The PDK used here is ASAP7 with modified .lib files: the timing, capacitance and power values were changed, while the .lef, .gds and wire RC files are unchanged. All results below are for the modified .lib, and differ from what the original PDK gives.

$ cat config.mk
export PLATFORM = asap7
export DESIGN_NAME = bus_xcvr
export DESIGN_NICKNAME = d
export VERILOG_FILES = /design/src/rtl/bus_xcvr_pkg.sv /design/src/rtl/bus_xcvr_lane.sv /design/src/rtl/bus_xcvr.sv
export SDC_FILE = /design/constraint.sdc
export NUM_CORES = 1
export LEC_CHECK = 0
export ABC_CLOCK_PERIOD_IN_PS = 541
export BUFFER_PORTS_ARGS = -buffer_cell BUFx4_ASAP7_75t_R
export CAP_MARGIN = 20
export CELL_PAD_IN_SITES_DETAIL_PLACEMENT = 0
export CELL_PAD_IN_SITES_GLOBAL_PLACEMENT = 2
export CORE_ASPECT_RATIO = 0.75
export CORE_MARGIN = 1
export CORE_UTILIZATION = 30
export CORNER = TC
export CTS_CLUSTER_SIZE = 12
export DETAILED_ROUTE_END_ITERATION = 8
export PLACE_DENSITY = 0.83
export SYNTH_ARGS = -nofsm -noshare
export SYNTH_HDL_FRONTEND = slang
export SYNTH_HIERARCHICAL = 1
export SYNTH_MINIMUM_KEEP_SIZE = 0
export SYNTH_SLANG_ARGS = --single-unit
export TC_NLDM_LIB_FILES = /design/modified/asap7sc7p5t_AO_RVT_TT_nldm_211120.lib /design/modified/asap7sc7p5t_INVBUF_RVT_TT_nldm_220122.lib /design/modified/asap7sc7p5t_OA_RVT_TT_nldm_211120.lib /design/modified/asap7sc7p5t_SIMPLE_RVT_TT_nldm_211120.lib /design/modified/asap7sc7p5t_SEQ_RVT_TT_nldm_220123.lib
$ cat constraint.sdc
# times in ps, capacitances in fF
create_clock -name clk -period 541 [get_ports clk]
set_clock_uncertainty 15 [all_clocks]
set_input_delay 54.1 -clock clk [delete_from_list [all_inputs] [get_ports clk]]
set_output_delay 54.1 -clock clk [all_outputs]
set_load 3 [all_outputs]
$ cat src/rtl/bus_xcvr_pkg.sv
// Shared constants and FSM encoding for the byte-lane bus transceiver.
package bus_xcvr_pkg;
  localparam int   LANE_W = 8;
  localparam logic DIR_AB = 1'b1;
  localparam logic DIR_BA = 1'b0;

  // ST_ prefix keeps the turnaround state clear of the TURN length parameter.
  typedef enum logic [1:0] {
    ST_DRV_AB = 2'd0,
    ST_DRV_BA = 2'd1,
    ST_TURN   = 2'd2
  } xcvr_state_e;
endpackage

$ cat src/rtl/bus_xcvr_lane.sv
// One byte lane: source mux, hold register and the registered pad enables.
module bus_xcvr_lane
  import bus_xcvr_pkg::*;
#(
  parameter bit LATCHED = 1'b1
) (
  input  logic              clk,
  input  logic              rstn,
  input  logic              src_ab_i,
  input  logic              le_i,
  input  logic              oe_n_i,
  input  logic              nxt_ab_i,
  input  logic              nxt_ba_i,
  input  logic [LANE_W-1:0] a_i,
  input  logic [LANE_W-1:0] b_i,
  output logic [LANE_W-1:0] a_o,
  output logic [LANE_W-1:0] b_o,
  output logic              a_oe_o,
  output logic              b_oe_o
);
  logic [LANE_W-1:0] hold_q, hold_d;
  logic              a_oe_q, a_oe_d, b_oe_q, b_oe_d;

  // Masked lanes keep capturing so data is current when they are re-enabled.
  always_comb begin
    hold_d = hold_q;
    if (le_i) hold_d = (src_ab_i == DIR_AB) ? a_i : b_i;
    b_oe_d = nxt_ab_i & ~oe_n_i;
    a_oe_d = nxt_ba_i & ~oe_n_i;
  end

  always_ff @(posedge clk or negedge rstn) begin
    if (!rstn) begin
      hold_q <= '0;
      a_oe_q <= 1'b0;
      b_oe_q <= 1'b0;
    end else begin
      hold_q <= hold_d;
      a_oe_q <= a_oe_d;
      b_oe_q <= b_oe_d;
    end
  end

  assign b_o    = LATCHED ? hold_q : a_i;
  assign a_o    = LATCHED ? hold_q : b_i;
  assign a_oe_o = a_oe_q;
  assign b_oe_o = b_oe_q;
endmodule

$ cat src/rtl/bus_xcvr.sv
// Direction FSM with turnaround counter driving an array of byte lanes.
module bus_xcvr
  import bus_xcvr_pkg::*;
#(
  parameter int LANES   = 4,
  parameter int TURN    = 2,
  parameter bit LATCHED = 1'b1
) (
  input  logic                    clk,
  input  logic                    rstn,
  input  logic                    dir_req,
  input  logic [LANES-1:0]        oe_n_req,
  input  logic                    le,
  input  logic [LANE_W*LANES-1:0] a_i,
  input  logic [LANE_W*LANES-1:0] b_i,
  output logic [LANE_W*LANES-1:0] a_o,
  output logic [LANE_W*LANES-1:0] b_o,
  output logic [LANES-1:0]        a_oe,
  output logic [LANES-1:0]        b_oe,
  output logic                    dir,
  output logic                    busy
);
  localparam logic [3:0] CNT_INIT = 4'(TURN - 1);

  xcvr_state_e state_q, state_d;
  logic        tgt_q, tgt_d, dir_q, dir_d;
  logic [3:0]  cnt_q, cnt_d;
  logic        nxt_ab, nxt_ba;

  always_comb begin
    state_d = state_q;
    tgt_d   = tgt_q;
    dir_d   = dir_q;
    cnt_d   = cnt_q;
    unique case (state_q)
      ST_DRV_AB, ST_DRV_BA: begin
        if (dir_req != dir_q) begin
          state_d = ST_TURN;
          tgt_d   = dir_req;
          dir_d   = dir_req;
          cnt_d   = CNT_INIT;
        end
      end
      ST_TURN: begin
        // A request flip mid-turnaround restarts the full dead time.
        if (dir_req != tgt_q) begin
          tgt_d = dir_req;
          dir_d = dir_req;
          cnt_d = CNT_INIT;
        end else if (cnt_q != 4'd0) begin
          cnt_d = cnt_q - 4'd1;
        end else begin
          state_d = (tgt_q == DIR_AB) ? ST_DRV_AB : ST_DRV_BA;
        end
      end
      default: state_d = ST_TURN;
    endcase
  end

  always_ff @(posedge clk or negedge rstn) begin
    if (!rstn) begin
      state_q <= ST_TURN;
      tgt_q   <= DIR_BA;
      dir_q   <= DIR_BA;
      cnt_q   <= CNT_INIT;
    end else begin
      state_q <= state_d;
      tgt_q   <= tgt_d;
      dir_q   <= dir_d;
      cnt_q   <= cnt_d;
    end
  end

  assign nxt_ab = (state_d == ST_DRV_AB);
  assign nxt_ba = (state_d == ST_DRV_BA);
  assign busy   = (state_q == ST_TURN);
  assign dir    = dir_q;

  for (genvar l = 0; l < LANES; l++) begin : g_lane
    bus_xcvr_lane #(.LATCHED(LATCHED)) u_lane (
      .clk      (clk),
      .rstn     (rstn),
      .src_ab_i (dir_q),
      .le_i     (le),
      .oe_n_i   (oe_n_req[l]),
      .nxt_ab_i (nxt_ab),
      .nxt_ba_i (nxt_ba),
      .a_i      (a_i[l*LANE_W +: LANE_W]),
      .b_i      (b_i[l*LANE_W +: LANE_W]),
      .a_o      (a_o[l*LANE_W +: LANE_W]),
      .b_o      (b_o[l*LANE_W +: LANE_W]),
      .a_oe_o   (a_oe[l]),
      .b_oe_o   (b_oe[l])
    );
  end
endmodule

$ cat asap7_excerpts/config.mk
# Some lines of asap7/config.mk
# A value set with ?= is a default, which the design's own settings replace.
export DONT_USE_CELLS          = *x1p*_ASAP7* *xp*_ASAP7*
export DONT_USE_CELLS          += SDF* ICG*
export MIN_ROUTING_LAYER       ?= M2
export MIN_CLK_ROUTING_LAYER   ?= M4
export MAX_ROUTING_LAYER       ?= M7
$ cat asap7_excerpts/tech.lef
# Some lines of asap7/lef/asap7_tech_1x_201209.lef
LAYER M2
  TYPE ROUTING ;
  DIRECTION HORIZONTAL ;
  WIDTH 0.018 ;
  PITCH 0.045 0.036 ;
END M2
LAYER M3
  TYPE ROUTING ;
  DIRECTION VERTICAL ;
  PITCH 0.036 ;
  WIDTH 0.018 ;
END M3
LAYER M4
  TYPE ROUTING ;
  DIRECTION HORIZONTAL ;
  PITCH 0.048 ;
  WIDTH 0.024 ;
END M4
LAYER M5
  TYPE ROUTING ;
  DIRECTION VERTICAL ;
  PITCH 0.048 ;
  WIDTH 0.024 ;
END M5
LAYER M6
  TYPE ROUTING ;
  DIRECTION HORIZONTAL ;
  PITCH 0.064 ;
  WIDTH 0.032 ;
END M6
LAYER M7
  TYPE ROUTING ;
  DIRECTION VERTICAL ;
  PITCH 0.064 ;
  WIDTH 0.032 ;
  TYPE ROUTING ;
  DIRECTION VERTICAL ;
END M7
# Some lines of asap7/lef/asap7sc7p5t_28_R_1x_220121a.lef
SITE asap7sc7p5t
  CLASS CORE ;
  SIZE 0.054 BY 0.270 ;
END asap7sc7p5t
$ cat asap7_excerpts/setRC.tcl
# Some lines of asap7/setRC.tcl
# kohm/um and fF/um, for estimates until the routed wires are extracted.
set_layer_rc -layer M2 -resistance 4.62311E-02 -capacitance 1.84542E-01
set_layer_rc -layer M3 -resistance 3.63251E-02 -capacitance 1.53955E-01
set_layer_rc -layer M4 -resistance 2.03083E-02 -capacitance 1.89434E-01
set_layer_rc -layer M5 -resistance 1.93005E-02 -capacitance 1.71593E-01
set_layer_rc -layer M6 -resistance 1.18619E-02 -capacitance 1.76146E-01
set_layer_rc -layer M7 -resistance 1.25311E-02 -capacitance 1.47030E-01
set_wire_rc -signal -resistance 3.23151E-02 -capacitance 1.73323E-01
set_wire_rc -clock -resistance 5.13971E-02 -capacitance 1.44549E-01
$ cat asap7_excerpts/modified/cells.lib
/* modified .lib: these are not the original PDK's values */
/* Excerpt of the modified library that the flow read. It holds, for a selection of cell families,
   the type with the most instances after synthesis of the first run. Some cells of the worst setup
   path after layout of the first run are included. Delay tables are given for some arcs of that
   path, cut to the rows and columns near its slews and loads. The other tables are samples, cut to
   their first index points. All files have the units and conditions of the first. Everything else
   is left out. */
/* /design/modified/asap7sc7p5t_AO_RVT_TT_nldm_211120.lib (modified) */
library (asap7sc7p5t_AO_RVT_TT_nldm_211120) {
  delay_model : table_lookup;
  capacitive_load_unit (1,ff);
  leakage_power_unit : "1pW";
  time_unit : "1ps";
  voltage_unit : "1V";
  nom_voltage : 0.7;
  lu_table_template (delay_template_7x7_x1) {
    variable_1 : input_net_transition;
    variable_2 : total_output_net_capacitance;
  }
  power_lut_template (power_template_7x7_x1) {
    variable_1 : input_transition_time;
    variable_2 : total_output_net_capacitance;
  }
  cell (AOI21x1_ASAP7_75t_R) {
    area : 0.11664;
    leakage_power () {
      value : 163.777;
    }
    pin (Y) {
      direction : output;
      function : "(!A1 * !B) + (!A2 * !B)";
      timing () {
        related_pin : "A1";
        timing_sense : negative_unate;
        timing_type : combinational;
        cell_rise (delay_template_7x7_x1) {
          index_1 ("5, 10, 20");
          index_2 ("0.36, 0.72, 1.44");
          values ( \
            "6.49695, 7.71196, 10.0466", \
            "7.48865, 8.69213, 11.0407", \
            "8.96832, 10.4171, 13.027" \
          );
        }
      }
      internal_power () {
        related_pin : "B";
        when : "(!A1 * !A2)";
        rise_power (power_template_7x7_x1) {
          index_1 ("5, 10, 20");
          index_2 ("0.36, 0.72, 1.44");
          values ( \
            "0.42868, 0.435351, 0.44349", \
            "0.418971, 0.427267, 0.434773", \
            "0.418529, 0.418425, 0.42103" \
          );
        }
      }
    }
    pin (A1) {
      direction : input;
      capacitance : 0.956767;
    }
    pin (A2) {
      direction : input;
      capacitance : 0.828429;
    }
    pin (B) {
      direction : input;
      capacitance : 0.975558;
    }
  }
}
/* /design/modified/asap7sc7p5t_INVBUF_RVT_TT_nldm_220122.lib (modified) */
library (asap7sc7p5t_INVBUF_RVT_TT_nldm_211120) {
  lu_table_template (delay_template_7x7_x1) {
    variable_1 : input_net_transition;
    variable_2 : total_output_net_capacitance;
  }
  power_lut_template (power_template_7x7_x1) {
    variable_1 : input_transition_time;
    variable_2 : total_output_net_capacitance;
  }
  cell (BUFx2_ASAP7_75t_R) {
    area : 0.0729;
    leakage_power () {
      value : 114.598;
    }
    pin (Y) {
      direction : output;
      function : "A";
    }
    pin (A) {
      direction : input;
      capacitance : 0.55565;
    }
  }
  cell (BUFx4_ASAP7_75t_R) {
    area : 0.10206;
    pin (Y) {
      direction : output;
      function : "A";
      timing () {
        related_pin : "A";
        timing_sense : positive_unate;
        timing_type : combinational;
        cell_rise (delay_template_7x7_x1) {
          index_1 ("80, 160");
          index_2 ("2.88, 5.76, 11.52");
          values ( \
            "45.6689, 49.6695, 56.3117", \
            "59.2667, 63.6185, 70.3686" \
          );
        }
      }
    }
    pin (A) {
      direction : input;
      capacitance : 0.560301;
    }
  }
  cell (INVx1_ASAP7_75t_R) {
    area : 0.04374;
    leakage_power () {
      value : 52.182;
    }
    pin (Y) {
      direction : output;
      function : "!A";
      internal_power () {
        related_pin : "A";
        rise_power (power_template_7x7_x1) {
          index_1 ("5, 10");
          index_2 ("0.72, 1.44, 2.88");
          values ( \
            "0.148323, 0.152204, 0.154825", \
            "0.141809, 0.14547, 0.146592" \
          );
        }
      }
    }
    pin (A) {
      direction : input;
      capacitance : 0.471145;
    }
  }
  cell (INVx2_ASAP7_75t_R) {
    area : 0.05832;
    pin (Y) {
      direction : output;
      function : "!A";
      timing () {
        related_pin : "A";
        timing_sense : negative_unate;
        timing_type : combinational;
        cell_rise (delay_template_7x7_x1) {
          index_1 ("20, 40");
          index_2 ("23.04, 46.08");
          values ( \
            "60.2508, 110.321", \
            "68.3972, 118.338" \
          );
        }
      }
    }
    pin (A) {
      direction : input;
      capacitance : 0.906536;
    }
  }
}
/* /design/modified/asap7sc7p5t_OA_RVT_TT_nldm_211120.lib (modified) */
library (asap7sc7p5t_OA_RVT_TT_nldm_211120) {
  lu_table_template (delay_template_7x7_x1) {
    variable_1 : input_net_transition;
    variable_2 : total_output_net_capacitance;
  }
  cell (OA211x2_ASAP7_75t_R) {
    area : 0.11664;
    leakage_power () {
      value : 174.291;
    }
    pin (Y) {
      direction : output;
      function : "(A1 * B * C) + (A2 * B * C)";
      timing () {
        related_pin : "A1";
        timing_sense : positive_unate;
        timing_type : combinational;
        cell_rise (delay_template_7x7_x1) {
          index_1 ("5, 10, 20");
          index_2 ("1.44, 2.88, 5.76");
          values ( \
            "18.7554, 21.7403, 26.7237", \
            "19.76, 22.7485, 27.7261", \
            "21.9666, 24.9443, 29.9072" \
          );
        }
      }
    }
    pin (A1) {
      direction : input;
      capacitance : 0.385593;
    }
    pin (A2) {
      direction : input;
      capacitance : 0.408357;
    }
    pin (B) {
      direction : input;
      capacitance : 0.311111;
    }
    pin (C) {
      direction : input;
      capacitance : 0.319519;
    }
  }
}
/* /design/modified/asap7sc7p5t_SIMPLE_RVT_TT_nldm_211120.lib (modified) */
library (asap7sc7p5t_SIMPLE_RVT_TT_nldm_211120) {
  lu_table_template (delay_template_7x7_x1) {
    variable_1 : input_net_transition;
    variable_2 : total_output_net_capacitance;
  }
  cell (AND2x2_ASAP7_75t_R) {
    area : 0.08748;
    leakage_power () {
      value : 116.833;
    }
    pin (Y) {
      direction : output;
      function : "(A * B)";
      timing () {
        related_pin : "A";
        timing_sense : positive_unate;
        timing_type : combinational;
        cell_rise (delay_template_7x7_x1) {
          index_1 ("5, 10, 20");
          index_2 ("1.44, 2.88");
          values ( \
            "20.9951, 24.8666", \
            "22.3038, 26.1636", \
            "24.7981, 28.6513" \
          );
        }
      }
    }
    pin (A) {
      direction : input;
      capacitance : 0.43016;
    }
    pin (B) {
      direction : input;
      capacitance : 0.468427;
    }
  }
  cell (NAND2x1_ASAP7_75t_R) {
    area : 0.08748;
    leakage_power () {
      value : 145.064;
    }
    pin (Y) {
      direction : output;
      function : "(!A) + (!B)";
      timing () {
        related_pin : "A";
        timing_sense : negative_unate;
        timing_type : combinational;
        cell_rise (delay_template_7x7_x1) {
          index_1 ("5, 10");
          index_2 ("0.72, 1.44, 2.88");
          values ( \
            "6.74512, 8.67185, 12.4298", \
            "7.86013, 9.8501, 13.5955" \
          );
        }
      }
    }
    pin (A) {
      direction : input;
      capacitance : 0.772343;
    }
    pin (B) {
      direction : input;
      capacitance : 0.772458;
    }
  }
  cell (NOR2x1_ASAP7_75t_R) {
    area : 0.08748;
    leakage_power () {
      value : 100.117;
    }
    pin (Y) {
      direction : output;
      function : "(!A * !B)";
      timing () {
        related_pin : "A";
        timing_sense : negative_unate;
        timing_type : combinational;
        cell_rise (delay_template_7x7_x1) {
          index_1 ("5, 10, 20");
          index_2 ("0.72, 1.44");
          values ( \
            "10.1608, 13.2324", \
            "11.8069, 14.9027", \
            "14.4205, 17.8654" \
          );
        }
      }
    }
    pin (A) {
      direction : input;
      capacitance : 1.02139;
    }
    pin (B) {
      direction : input;
      capacitance : 1.03752;
    }
  }
  cell (OR2x2_ASAP7_75t_R) {
    area : 0.08748;
    leakage_power () {
      value : 135.167;
    }
    pin (Y) {
      direction : output;
      function : "(A) + (B)";
      timing () {
        related_pin : "A";
        timing_sense : positive_unate;
        timing_type : combinational;
        cell_rise (delay_template_7x7_x1) {
          index_1 ("5, 10, 20");
          index_2 ("1.44, 2.88");
          values ( \
            "17.7556, 20.9932", \
            "19.4486, 22.7015", \
            "22.6801, 25.891" \
          );
        }
      }
    }
    pin (A) {
      direction : input;
      capacitance : 0.400306;
    }
    pin (B) {
      direction : input;
      capacitance : 0.411404;
    }
  }
  cell (TIEHIx1_ASAP7_75t_R) {
    area : 0.04374;
    leakage_power () {
      value : 0.666393;
    }
    pin (H) {
      direction : output;
      function : "1";
    }
  }
  cell (XOR2x2_ASAP7_75t_R) {
    area : 0.16038;
    leakage_power () {
      value : 198.615;
    }
    pin (Y) {
      direction : output;
      function : "(A * !B) + (!A * B)";
      timing () {
        related_pin : "A";
        timing_sense : positive_unate;
        timing_type : combinational;
        when : "!B";
        cell_rise (delay_template_7x7_x1) {
          index_1 ("5, 10");
          index_2 ("1.44, 2.88, 5.76");
          values ( \
            "17.6939, 20.6948, 25.8377", \
            "18.6205, 21.6193, 26.7621" \
          );
        }
      }
    }
    pin (A) {
      direction : input;
      capacitance : 0.764295;
    }
    pin (B) {
      direction : input;
      capacitance : 0.806786;
    }
  }
}
/* /design/modified/asap7sc7p5t_SEQ_RVT_TT_nldm_220123.lib (modified) */
library (asap7sc7p5t_SEQ_RVT_TT_nldm_220123) {
  lu_table_template (delay_template_7x7) {
    variable_1 : input_net_transition;
    variable_2 : total_output_net_capacitance;
  }
  power_lut_template (passive_power_template_7x1) {
    variable_1 : input_transition_time;
  }
  cell (DFFASRHQNx1_ASAP7_75t_R) {
    area : 0.37908;
    leakage_power () {
      value : 346.266;
    }
    pin (QN) {
      direction : output;
      function : "IQN";
      timing () {
        related_pin : "CLK";
        timing_sense : non_unate;
        timing_type : rising_edge;
        cell_fall (delay_template_7x7) {
          index_1 ("10, 20, 40");
          index_2 ("1.44, 2.88");
          values ( \
            "67.0408, 77.2188", \
            "70.8029, 80.9829", \
            "77.1477, 87.3308" \
          );
        }
      }
    }
    pin (CLK) {
      direction : input;
      capacitance : 0.347174;
      internal_power () {
        when : "(!D * !RESETN * !SETN * !QN)";
        rise_power (passive_power_template_7x1) {
          index_1 ("5, 10, 20");
          values ( \
            "0.312406, 0.309006, 0.303297" \
          );
        }
      }
    }
    pin (D) {
      direction : input;
      capacitance : 0.421259;
    }
    pin (RESETN) {
      direction : input;
      capacitance : 0.554842;
    }
    pin (SETN) {
      direction : input;
      capacitance : 0.809588;
    }
    ff (IQN,IQNN) {
      clear : "!SETN";
      clocked_on : "CLK";
      next_state : "!D";
      preset : "!RESETN";
    }
  }
}
The following results are with the modified .lib, not the original.
### Word level (Yosys, flattened, before mapping)

Cells that the tools add are included.

| storage, ports and cells | value |
|---|---|
| input bits | 72 |
| output and inout bits | 74 |
| register bits | 47 |

| cells by class | value |
|---|---|
| reductions and logical operators | 8 |
| equality and inequality tests | 7 |
| muxes and demuxes | 15 |
| $add $sub $neg | 1 |
| bitwise gates (word level) | 12 |

Operator list:

| operator | number |
|---|---|
| $mux W8 | 4 |
| $mux W4 | 3 |
| $and A1 B1 Y1 | 8 |
| $pmux W4 S2 | 1 |
| $mux W2 | 3 |
| $reduce_and A3 Y1 | 2 |
| $eq A2 B1 Y1 const B | 2 |
| $logic_not A2 Y1 | 2 |
| $not A1 Y1 | 4 |
| $pmux W2 S2 | 1 |
| $reduce_bool A4 Y1 | 1 |
| $sub A4 B1 Y4 const B | 1 |
| $mux W1 | 3 |
| $ne A3 B1 Y1 const B | 1 |
| $reduce_or A3 Y1 | 1 |
| $eq A2 B2 Y1 const B | 1 |
| $ne A2 B1 Y1 const B | 1 |
| $ne A2 B2 Y1 const B | 1 |
| $reduce_bool A2 Y1 | 1 |
| $reduce_or A2 Y1 | 1 |
| $ne A1 B1 Y1 | 1 |

### Logic depth before layout (Yosys ltp)

Gate-level depths: netlist of the first run.

| logic depth | value |
|---|---|
| depth in word-level cells | 6 |
| gate-level depth with buffers | 6 |
| depth with buffers taken out | 5 |

### Cells and area by module

Netlist of the first run, hierarchy kept.

By module, submodules not included:

| module | seq. area each (um^2) | cells an instance | times used | area an instance (um^2) |
|---|---|---|---|---|
| bus_xcvr_lane | 3.791 | 67 | 4 | 8.325 |
| bus_xcvr | 2.654 | 44 | 1 | 5.934 |

### Least setup slack after synthesis of the first run

Ideal clock, no wire load.

| timing path | value |
|---|---|
| kind | register to register |
| start | register dir_q, in the netlist dir |
| end | register g_lane[0].u_lane.hold_q[6] |
| buffers on the path | 2 |
| required time | 499.9 ps |
| cell stages (with the launch flop) | 7 |
| path slack | 285.4 ps |
| arrival | 214.5 ps |
| path through | DFFASRHQNx1 INVx1 BUFx6f BUFx6f NAND2x1 OA211x2 AOI21x1 |

| between the ends | value |
|---|---|
| cells in the longest elaborated chain, start to end | 1 |

Ends and longest elaborated chain:

| element | line | RTL |
|---|---|---|
| start, declared | bus_xcvr.sv:26 | `logic tgt_q, tgt_d, dir_q, dir_d;` |
| start signal, assigned | bus_xcvr.sv:69 | `dir_q <= dir_d;` |
| $mux W8 | bus_xcvr_lane.sv:27 | `if (le_i) hold_d = (src_ab_i == DIR_AB) ? a_i : b_i;` |
| end signal, assigned | bus_xcvr_lane.sv:38 | `hold_q <= hold_d;` |
| end, declared | bus_xcvr_lane.sv:21 | `logic [LANE_W-1:0] hold_q, hold_d;` |

No other way between the ends.
A chain may end at the register's enable or synchronous reset.

### Worst setup path after layout of the first run

| timing path | value |
|---|---|
| start | register dir_q, in the netlist dir |
| end | output dir |

RTL lines:

| element | line | RTL |
|---|---|---|
| end, declared | bus_xcvr.sv:20 | `output logic dir,` |

No word-level cell between the ends.

### Use of the excerpt's cells after synthesis of the first run

Cells by type:

| library cell | number | area of all instances (um^2) |
|---|---|---|
| INVx1 | 86 | 3.762 |
| DFFASRHQNx1 | 47 | 17.817 |
| NAND2x1 | 34 | 2.974 |
| AOI21x1 | 33 | 3.849 |
| OA211x2 | 32 | 3.732 |
| BUFx2 | 32 | 2.333 |
| AND2x2 | 10 | 0.875 |
| TIEHIx1 | 5 | 0.219 |
| NOR2x1 | 2 | 0.175 |
| OR2x2 | 2 | 0.175 |
| XOR2x2 | 1 | 0.160 |
| INVx2 | 1 | 0.058 |
| types not in the excerpt (11) | 27 | 3.106 |
| total | 312 | 39.235 |

### Worst setup path after layout of the first run, arc by arc

Extracted parasitics: loads include the wires, and delays are computed at the effective capacitance, not at the whole load.

| start of the path | value |
|---|---|
| kind | register to output |
| clock arrival at the launching flip-flop | 55.5 ps |

Arcs:

| library cell | timing arc | edge in and out | wire delay to the input (ps) | slew at the input (ps) | fanout | output load (fF) | arc delay (ps) | arrival at the output (ps) |
|---|---|---|---|---|---|---|---|---|
| DFFASRHQNx1 | CLK -> QN | rise -> fall | 0.0 | 21.6 | 3 | 2.43 | 78.3 | 133.8 |
| INVx2 | A -> Y | fall -> rise | 0.1 | 39.7 | 36 | 24.88 | 62.7 | 196.6 |
| BUFx4 | A -> Y | rise -> rise | 2.6 | 138.1 | 1 | 3.27 | 56.0 | 255.3 |

| end of the path | value |
|---|---|
| arrival | 255.6 ps |
| required time | 471.9 ps |
| path slack | 216.3 ps |

The following results are with the modified .lib, not the original.
==> results of run 1 <==
[routing by layer]
metal	global-route usage	wire, um	vias to the layer above
M3	0.107	367	206
M2	0.148	384	1610
M5	0.0254	70	4
M4	0.0332	110	79
M1	-	-	1184
M6	0	0	0
M7	0	0	-
[state kept, by name (all words and copies together), names as in the netlist]
register / cells
g_lane.u_lane/a_o: 32
cnt_q: 4
g_lane.u_lane/a_oe_o: 4
g_lane.u_lane/b_oe_o: 4
state_q: 2
dir: 1
[what timing repair did]
action,CTS,global route
setup buffers,0,0
gates resized for setup,0,0
hold buffers,1,0
endpoints found under the hold margin,45,0
[per-stage QoR]
stage / hold WS (ps) / instances
floorplan: 9.23 / 354
global placement: 42.3 / 532
detailed placement: 42.6 / 532
CTS: 8.82 / 540
global route: 7.44 / 540
finish: 7.02 / 540
[worst register-to-register path, stage by stage (launching register included)]
cell                     delay, ps
DFFASRHQNx1_ASAP7_75t_R         78
INVx2_ASAP7_75t_R               63
BUFx3_ASAP7_75t_R               87
NAND2x1_ASAP7_75t_R             15
OA211x2_ASAP7_75t_R             28
AOI21x1_ASAP7_75t_R              9
[cells in the final DEF, fill, tap and decap left out, types with 2 or more instances in the layout]
| cell type | synthesis | layout |
|---|---|---|
| OA211x2_ASAP7_75t_R | 32 | 32 |
| AOI21x1_ASAP7_75t_R | 33 | 33 |
| DFFASRHQNx1_ASAP7_75t_R | 47 | 47 |
| OAI21x1_ASAP7_75t_R | 3 | 3 |
| OR2x2_ASAP7_75t_R | 2 | 2 |
| OA21x2_ASAP7_75t_R | 2 | 2 |
| BUFx4_ASAP7_75t_R | 0 | 150 |
| NAND2x1_ASAP7_75t_R | 34 | 34 |
| AND2x2_ASAP7_75t_R | 10 | 10 |
| AO21x1_ASAP7_75t_R | 5 | 5 |
| NOR2x1_ASAP7_75t_R | 2 | 2 |
| TIEHIx1_ASAP7_75t_R | 5 | 47 |
| INVx2_ASAP7_75t_R | 1 | 2 |
| OR3x1_ASAP7_75t_R | 2 | 2 |
| INVx1_ASAP7_75t_R | 86 | 86 |
| AND3x1_ASAP7_75t_R | 2 | 2 |
[power by group through the flow]
stage	Sequential [mW]	Combinational (mW)	Clock (mW)
6_report	0.143	0.209	0.0495
5_1_grt	0.145	0.218	0.0538
4_1_cts	0.144	0.211	0.0509
3_5_place_dp	0.146	0.210	0
3_3_place_gp	0.146	0.209	0
2_1_floorplan	0.144	0.147	0
[kinds of logic after synthesis]
family / share of synthesized area
XOR/XNOR: 0.00409
AO/OA/AOI/OAI: 0.221
buffers and inverters: 0.187
flip-flops: 0.454
AND/OR/NAND/NOR: 0.129
other: 0.00557
[worst max path at each step]
stage | slack [ps] | cells after the start | start | to
finish | 216 | 2 | dir$_DFFE_PN0P_ | dir
global route | 201 | 2 | dir$_DFFE_PN0P_ | dir
CTS | 209 | 2 | dir$_DFFE_PN0P_ | dir
detailed placement | 231 | 5 | dir$_DFFE_PN0P_ | g_lane[2].u_lane/a_o[6]$_DFFE_PN0P_
global placement | 239 | 5 | dir$_DFFE_PN0P_ | g_lane[2].u_lane/a_o[6]$_DFFE_PN0P_
floorplan | 285 | 6 | dir$_DFFE_PN0P_ | g_lane[0].u_lane/a_o[6]$_DFFE_PN0P_
[layout make-up]
| type | instances | area share |
|---|---|---|
| Clock buffer | 5 | 0.00923 |
| Tie cell | 47 | 0.0372 |
| Timing Repair Buffer | 147 | 0.271 |
| Clock inverter | 2 | 0.00211 |
| Sequential cell | 47 | 0.322 |
| Tap cell | 72 | 0.0380 |
| Inverter | 87 | 0.0694 |
| Multi-Input combinational cell | 133 | 0.251 |
==> key figures, run 1 <==
Synth
  • Cell types with the largest area share after synthesis: DFFASRHQNx1_ASAP7_75t_R, AOI21x1_ASAP7_75t_R, INVx1_ASAP7_75t_R
  • Unique masters post-synth: 23
  • Synth async-reset ratio: 1.00
  • Most common library cells after synthesis: INVx1_ASAP7_75t_R, DFFASRHQNx1_ASAP7_75t_R, NAND2x1_ASAP7_75t_R
  • Yosys top cell by area: DFFASRHQNx1_ASAP7_75t_R
  • Mean instance size in the synthesized netlist: approximately 0.13 um^2
  • Proportion of netlist area held by the largest area contributor: 0.454
  • Count of state elements after synthesis: between 40 and 50
  • Cell count after synthesis: 312
  • Most numerous cell in the Yosys netlist: INVx1_ASAP7_75t_R
  • Summed instance area of the synthesized netlist: about 39 um^2
  • Share of synthesized area occupied by flip-flops and latches: 0.454
  • Post-synth top flop: DFFASRHQNx1_ASAP7_75t_R
  • Number of warning messages in the yosys log: 36

STA
  • Max-slew violation total from the final report: 0
  • RSZ-0062 raised after global routing: false
  • Final critical delay including setup and external delays: around 320 ps
  • Final Hold Violating Endpoints: 0
  • Sum of negative setup slack: 0 ps
  • Max-Slew Margin vs Limit: 0.539
  • Worst slew pin tran: about 150 ps
  • Crit share post-route: 0.600
  • Final worst-path setup slack: 216 ps
  • Setup violators final: 0
  • Timing-limited maximum frequency: approximately 3000 MHz

Place
  • Number of port buffers: about 150
  • GPL Wtd Cong: 0.548
  • Cell area after placement: ~55 um^2
  • HPWL after detailed placement: approximately 740 um
  • Minimum setup slack after placement: approximately 230 ps

Floorplan
  • Die Area: about 180 um^2
  • Placeable core region: ~130 um^2
  • Starting density of the core: 0.306
  • Chip height: 11.9 um
  • Number of cell rows: 36
  • I/O pin cnt: 146
  • Floorplan die width: about 15 um

Clock tree
  • Post-CTS clock slew at the launch and capture registers of the worst setup and hold paths: 23 ps
  • Count of clock tree sinks: between 40 and 50
  • CTS tree: built
  • Maximum buffer depth of the clock tree: 2
  • TritonCTS buffer count: 5
  • Clock insertion delay at the later pin of the skew report: around 56 ps
  • Number of H-tree levels: 2
  • Buffer cell driving the clock tree root: BUFx4_ASAP7_75t_R

Critical path
  • Crit path launch type: register
  • Highest net fanout along the worst path: 36
  • Class of the most critical setup path: register to output pin
  • Kind of end point of the critical path: output pin
  • Startpoint of the lowest-slack register-to-register path: dir$_DFFE_PN0P_
  • Slowest CP cell: DFFASRHQNx1_ASAP7_75t_R
  • Critical path data arrival time: between 200 and 300 ps
  • R2R cell count: 5
  • Gate family responsible for the most delay along the worst path: buffers and inverters
  • Reg-to-reg slack, setup: 227 ps
  • Destination of the worst register-to-register timing path: g_lane[2].u_lane/a_o[6]$_DFFE_PN0P_
  • Slowest stage delay, CP: 78 ps
  • Worst path cell trace: INVx2 > BUFx4
  • Endpoint required time on the critical path: 472 ps
  • Worst path bufs/invs: 2

Global route
  • GRT overflow: 0
  • Wire length of the first global-routing pass: between 1000 and 1500 um
  • Aggregate global-route resource usage: 0.0631
  • Number of global-route vias before repair: about 3100
  • Pin count of the biggest net entering global routing: 48

Pwr
  • Worst-case vdd ir drop: approximately 0.0018 V
  • Switching power share of the total: 0.311
  • Static leakage: 41.6 nW
  • Relative contribution of combinational cells to total power: 0.520
  • Switch Pwr: 0.125 mW
  • Internal power component: around 0.28 mW
  • Proportion of power drawn by the clock network: 0.123
  • Total power draw: around 0.4 mW
  • PD cells: ~7300 nW/um^2
  • Power share of the sequential group: 0.357

Routing
  • Mean number of vias per cell: around 5.7
  • Routed Antenna Nets: 0
  • Vias: slightly above 3000
  • Routed WL per cell: 1.73 um
  • Iteration count of the initial detailed-routing pass: 4
  • Total wire length after detailed routing: about 930 um
  • 1st-iter DRT viols: 48
  • DR DRC count: 0

Cells and area
  • Diode count: 0
  • Combined area of the multi-input logic cells: 13.9 um^2
  • Final-layout fill cell count: between 700 and 800
  • Post-route cell area: roughly 55 um^2
  • Register area: approximately 18 um^2
  • Final core utilization: 0.432
  • Post-layout nets: 540
  • Fraction of final layout cells sized beyond drive strength 1: 0.438
  • Growth of design area from synthesis to finish: 40.9%

Worst hold path
  • Min-delay worst type: input port to asynchronous set/reset pin

Run status
  • Status: complete, no violations

Run
  • Maximum capacitance violations: 0
Power figures use the tool's default switching activity.
==> run 2: changes to the inputs <==
--- a/config.mk
+++ b/config.mk
@@ -5,18 +5,18 @@
 export SDC_FILE = /design/constraint.sdc
 export NUM_CORES = 1
 export LEC_CHECK = 0
-export ABC_CLOCK_PERIOD_IN_PS = 541
+export ABC_CLOCK_PERIOD_IN_PS = 325
 export BUFFER_PORTS_ARGS = -buffer_cell BUFx4_ASAP7_75t_R
 export CAP_MARGIN = 20
 export CELL_PAD_IN_SITES_DETAIL_PLACEMENT = 0
 export CELL_PAD_IN_SITES_GLOBAL_PLACEMENT = 2
 export CORE_ASPECT_RATIO = 0.75
 export CORE_MARGIN = 1
-export CORE_UTILIZATION = 30
+export CORE_UTILIZATION = 28
 export CORNER = TC
 export CTS_CLUSTER_SIZE = 12
 export DETAILED_ROUTE_END_ITERATION = 8
-export PLACE_DENSITY = 0.83
+export PLACE_DENSITY = 0.78
 export SYNTH_ARGS = -nofsm -noshare
 export SYNTH_HDL_FRONTEND = slang
 export SYNTH_HIERARCHICAL = 1
==> constraint.sdc (replaced) <==
# times in ps, capacitances in fF
create_clock -name clk -period 325 [get_ports clk]
set_clock_uncertainty 15 [all_clocks]
set_input_delay 32.5 -clock clk [delete_from_list [all_inputs] [get_ports clk]]
set_output_delay 32.5 -clock clk [all_outputs]
set_load 3 [all_outputs]
The following results are with the modified .lib, not the original.
==> run 2 against run 1 <==
Non-clock buffer count rose by 74. Via count increased by 9.1%. Clock-buffer cell count rose by 1. Final cell count is 14% higher. Clock power grew 79%. Sequential cell count is the same. Core utilization rose by 1.6 points. Combinational power grew 80%. Sequential power grew 67%.
==> key figures, run 2 (same netlist as run 1, synthesis figures left out) <==
Run status
  • Status: complete, no violations

Cells and area
  • Fraction of final layout cells sized beyond drive strength 1: 0.514 (+0.0758)
  • Post-layout nets: 614 (+14%)
  • Number of cells in the finished layout apart from fillers: 617 (+14%)
  • Diode count: 0 (unchanged)
  • Growth of design area from synthesis to finish: 55.0%
  • Leading cell type in the layout, fill and taps excluded: BUFx4_ASAP7_75t_R
  • Final core utilization: 0.447 (+0.0159)
  • Most frequent cells in the layout: BUFx4_ASAP7_75t_R, INVx1_ASAP7_75t_R, BUFx2_ASAP7_75t_R
  • Largest register FFs: 32 (unchanged)

STA
  • Final Hold Violating Endpoints: 0 (unchanged)
  • Crit share post-route: 0.864
  • RSZ-0062 raised after global routing: false
  • Worst slew pin tran: 160 ps (+12.8 ps)
  • Max-Slew Margin vs Limit: 0.499 (-0.0400)
  • Sum of negative setup slack: 0 ps (unchanged)
  • Timing-limited maximum frequency: 3560 MHz
  • Max-slew violation total from the final report: 0 (unchanged)
  • Final critical delay including setup and external delays: between 200 and 300 ps
  • Setup violators final: 0 (unchanged)

Run
  • Maximum capacitance violations: 0 (unchanged)

Critical path
  • Startpoint of the lowest-slack register-to-register path: dir$_DFFE_PN0P_
  • Highest net fanout along the worst path: 28 (-22%)
  • Crit path launch type: register
  • Kind of end point of the critical path: output pin
  • Slowest CP cell: DFFASRHQNx1_ASAP7_75t_R
  • Gate family responsible for the most delay along the worst path: buffers and inverters
  • Worst path bufs/invs: 3 (+1)
  • Worst path cell trace: INVx2 > BUFx3 > BUFx4
  • Class of the most critical setup path: register to output pin
  • Reg-to-reg slack, setup: 70 ps (-157 ps)
  • R2R cell count: 5 (unchanged)
  • Slowest stage delay, CP: 78 ps (about the same)
  • Destination of the worst register-to-register timing path: g_lane[1].u_lane/b_oe_o$_DFF_PN0_
  • Endpoint required time on the critical path: 278 ps (-194 ps)
  • Critical path data arrival time: 233 ps (-22 ps)

Routing
  • Length of routed wiring on M2: 407 um (+6.0%)
  • 1st-iter DRT viols: 92 (+92%)
  • Vias: 3363 (+9.1%)
  • Length of routed M3 wiring: 381 um (+3.8%)
  • Routed Antenna Nets: 0 (unchanged)
  • Routed WL per cell: 1.57 um (-8.9%)
  • M4 wire length: 115 um (+4.5%)
  • DR DRC count: 0 (unchanged)
  • Iteration count of the initial detailed-routing pass: 2 (-2)
  • Total wire length after detailed routing: 971 um (+4.1%)
  • Mean number of vias per cell: 5.45 (-4.5%)

Floorplan
  • Number of cell rows: 37 (+2.8%)
  • Floorplan die width: 15.7 um (+3.0%)
  • Die Area: 192 um^2 (+6.0%)
  • Placeable core region: 136 um^2 (+6.1%)
  • Chip height: 12.3 um (+2.9%)
  • I/O pin cnt: 146 (unchanged)
  • Starting density of the core: 0.289 (-0.0177)

Pwr
  • Static leakage: 46.2 nW (+11%)
  • Worst-case vdd ir drop: 0.00275 V (+56%)
  • PD cells: 11600 nW/um^2 (+59%)

Clock tree
  • Total of cells resized after clock tree synthesis: 0 (unchanged)
  • CTS tree: built
  • TritonCTS buffer count: 5 (unchanged)
  • Buffer cell driving the clock tree root: BUFx4_ASAP7_75t_R
  • Maximum buffer depth of the clock tree: 2 (unchanged)
  • Post-CTS clock slew at the launch and capture registers of the worst setup and hold paths: 22 ps (-2 ps)
  • Clock insertion delay at the later pin of the skew report: 57 ps (about the same)
  • Number of H-tree levels: 2 (unchanged)
  • Count of clock tree sinks: 47 (unchanged)
  • Total setup buffers inserted after CTS: 0 (unchanged)

Global route
  • GRT overflow: 0 (unchanged)
  • Aggregate global-route resource usage: 0.0626 (-0.000493)
  • Pin count of the biggest net entering global routing: 46 (-4.2%)
  • Number of global-route vias before repair: 3389 (+8.1%)
  • Wire length of the first global-routing pass: 1550 um (+6.0%)

Place
  • GPL Wtd Cong: 0.569 (+3.9%)
  • Number of port buffers: 145 (unchanged)
  • HPWL after detailed placement: 744 um (+0.79%)
  • Inst Count DP: 535 (+0.56%)

Worst hold path
  • Min-delay worst type: input port to register
  • Launch instance of the worst min-delay path: oe_n_req[3]
  • WHS Endpoint: g_lane[3].u_lane/b_oe_o$_DFF_PN0_
  • Worst hold path depth: 4
==> run 2: worst max path at each step <==
stage | depth (start not counted) | endpoint | start
global route | 3 | dir | dir$_DFFE_PN0P_
floorplan | 6 | g_lane[0].u_lane/a_o[6]$_DFFE_PN0P_ | dir$_DFFE_PN0P_
global placement | 5 | g_lane[0].u_lane/b_oe_o$_DFF_PN0_ | dir$_DFFE_PN0P_
detailed placement | 5 | g_lane[2].u_lane/b_oe_o$_DFF_PN0_ | dir$_DFFE_PN0P_
finish | 3 | dir | dir$_DFFE_PN0P_
CTS | 3 | dir | dir$_DFFE_PN0P_
==> run 2: final cells by class <==
class                      instances  area (um^2)
fill                             718         75.1
timing repair buffer             221         20.4
sequential                        47         17.8
multi-input combinational        133         13.9
inverter                          87         3.83
tap                               74         2.16
tie                               47         2.06
clock buffer                       6        0.627
clock inverter                     2       0.0875
==> run 2: repair_timing <==
item,in CTS,in global routing
endpoints found under the setup margin,0,0
hold buffers,74,0
hold endpoints to repair,88,0
==> run 2: layer usage <==
metal	GRT usage	share of wire	up-vias
M4	0.0342	0.12	75
M1	-	-	1333
M5	0.0258	0.069	0
M3	0.106	0.39	196
M2	0.146	0.42	1759
M7	0	0	-
M6	0	0	0
==> run 2: power by group <==
group / switching (mW) / internal (mW)
registers: 0.0241 / 0.215
logic: 0.145 / 0.231
clock network: 0.0457 / 0.0429
==> run 2: tightest hold or removal path: stages <==
cell	delay, ps
BUFx2_ASAP7_75t_R	13
BUFx4_ASAP7_75t_R	21
INVx1_ASAP7_75t_R	8
AND2x2_ASAP7_75t_R	19
==> run 2: per-stage QoR <==
stage                     setup slack (ps)  cell area, um^2  total power [mW]  hold WS, ps
final                                 44.1             60.8             0.703         5.61
after global routing                  30.1             60.8             0.730         3.95
after CTS                             38.0             60.8             0.710         4.88
after detailed placement              71.1             54.7             0.595         35.9
after global placement                71.3             54.7             0.593         36.7
after floorplan                       69.4             41.1             0.485        -12.4
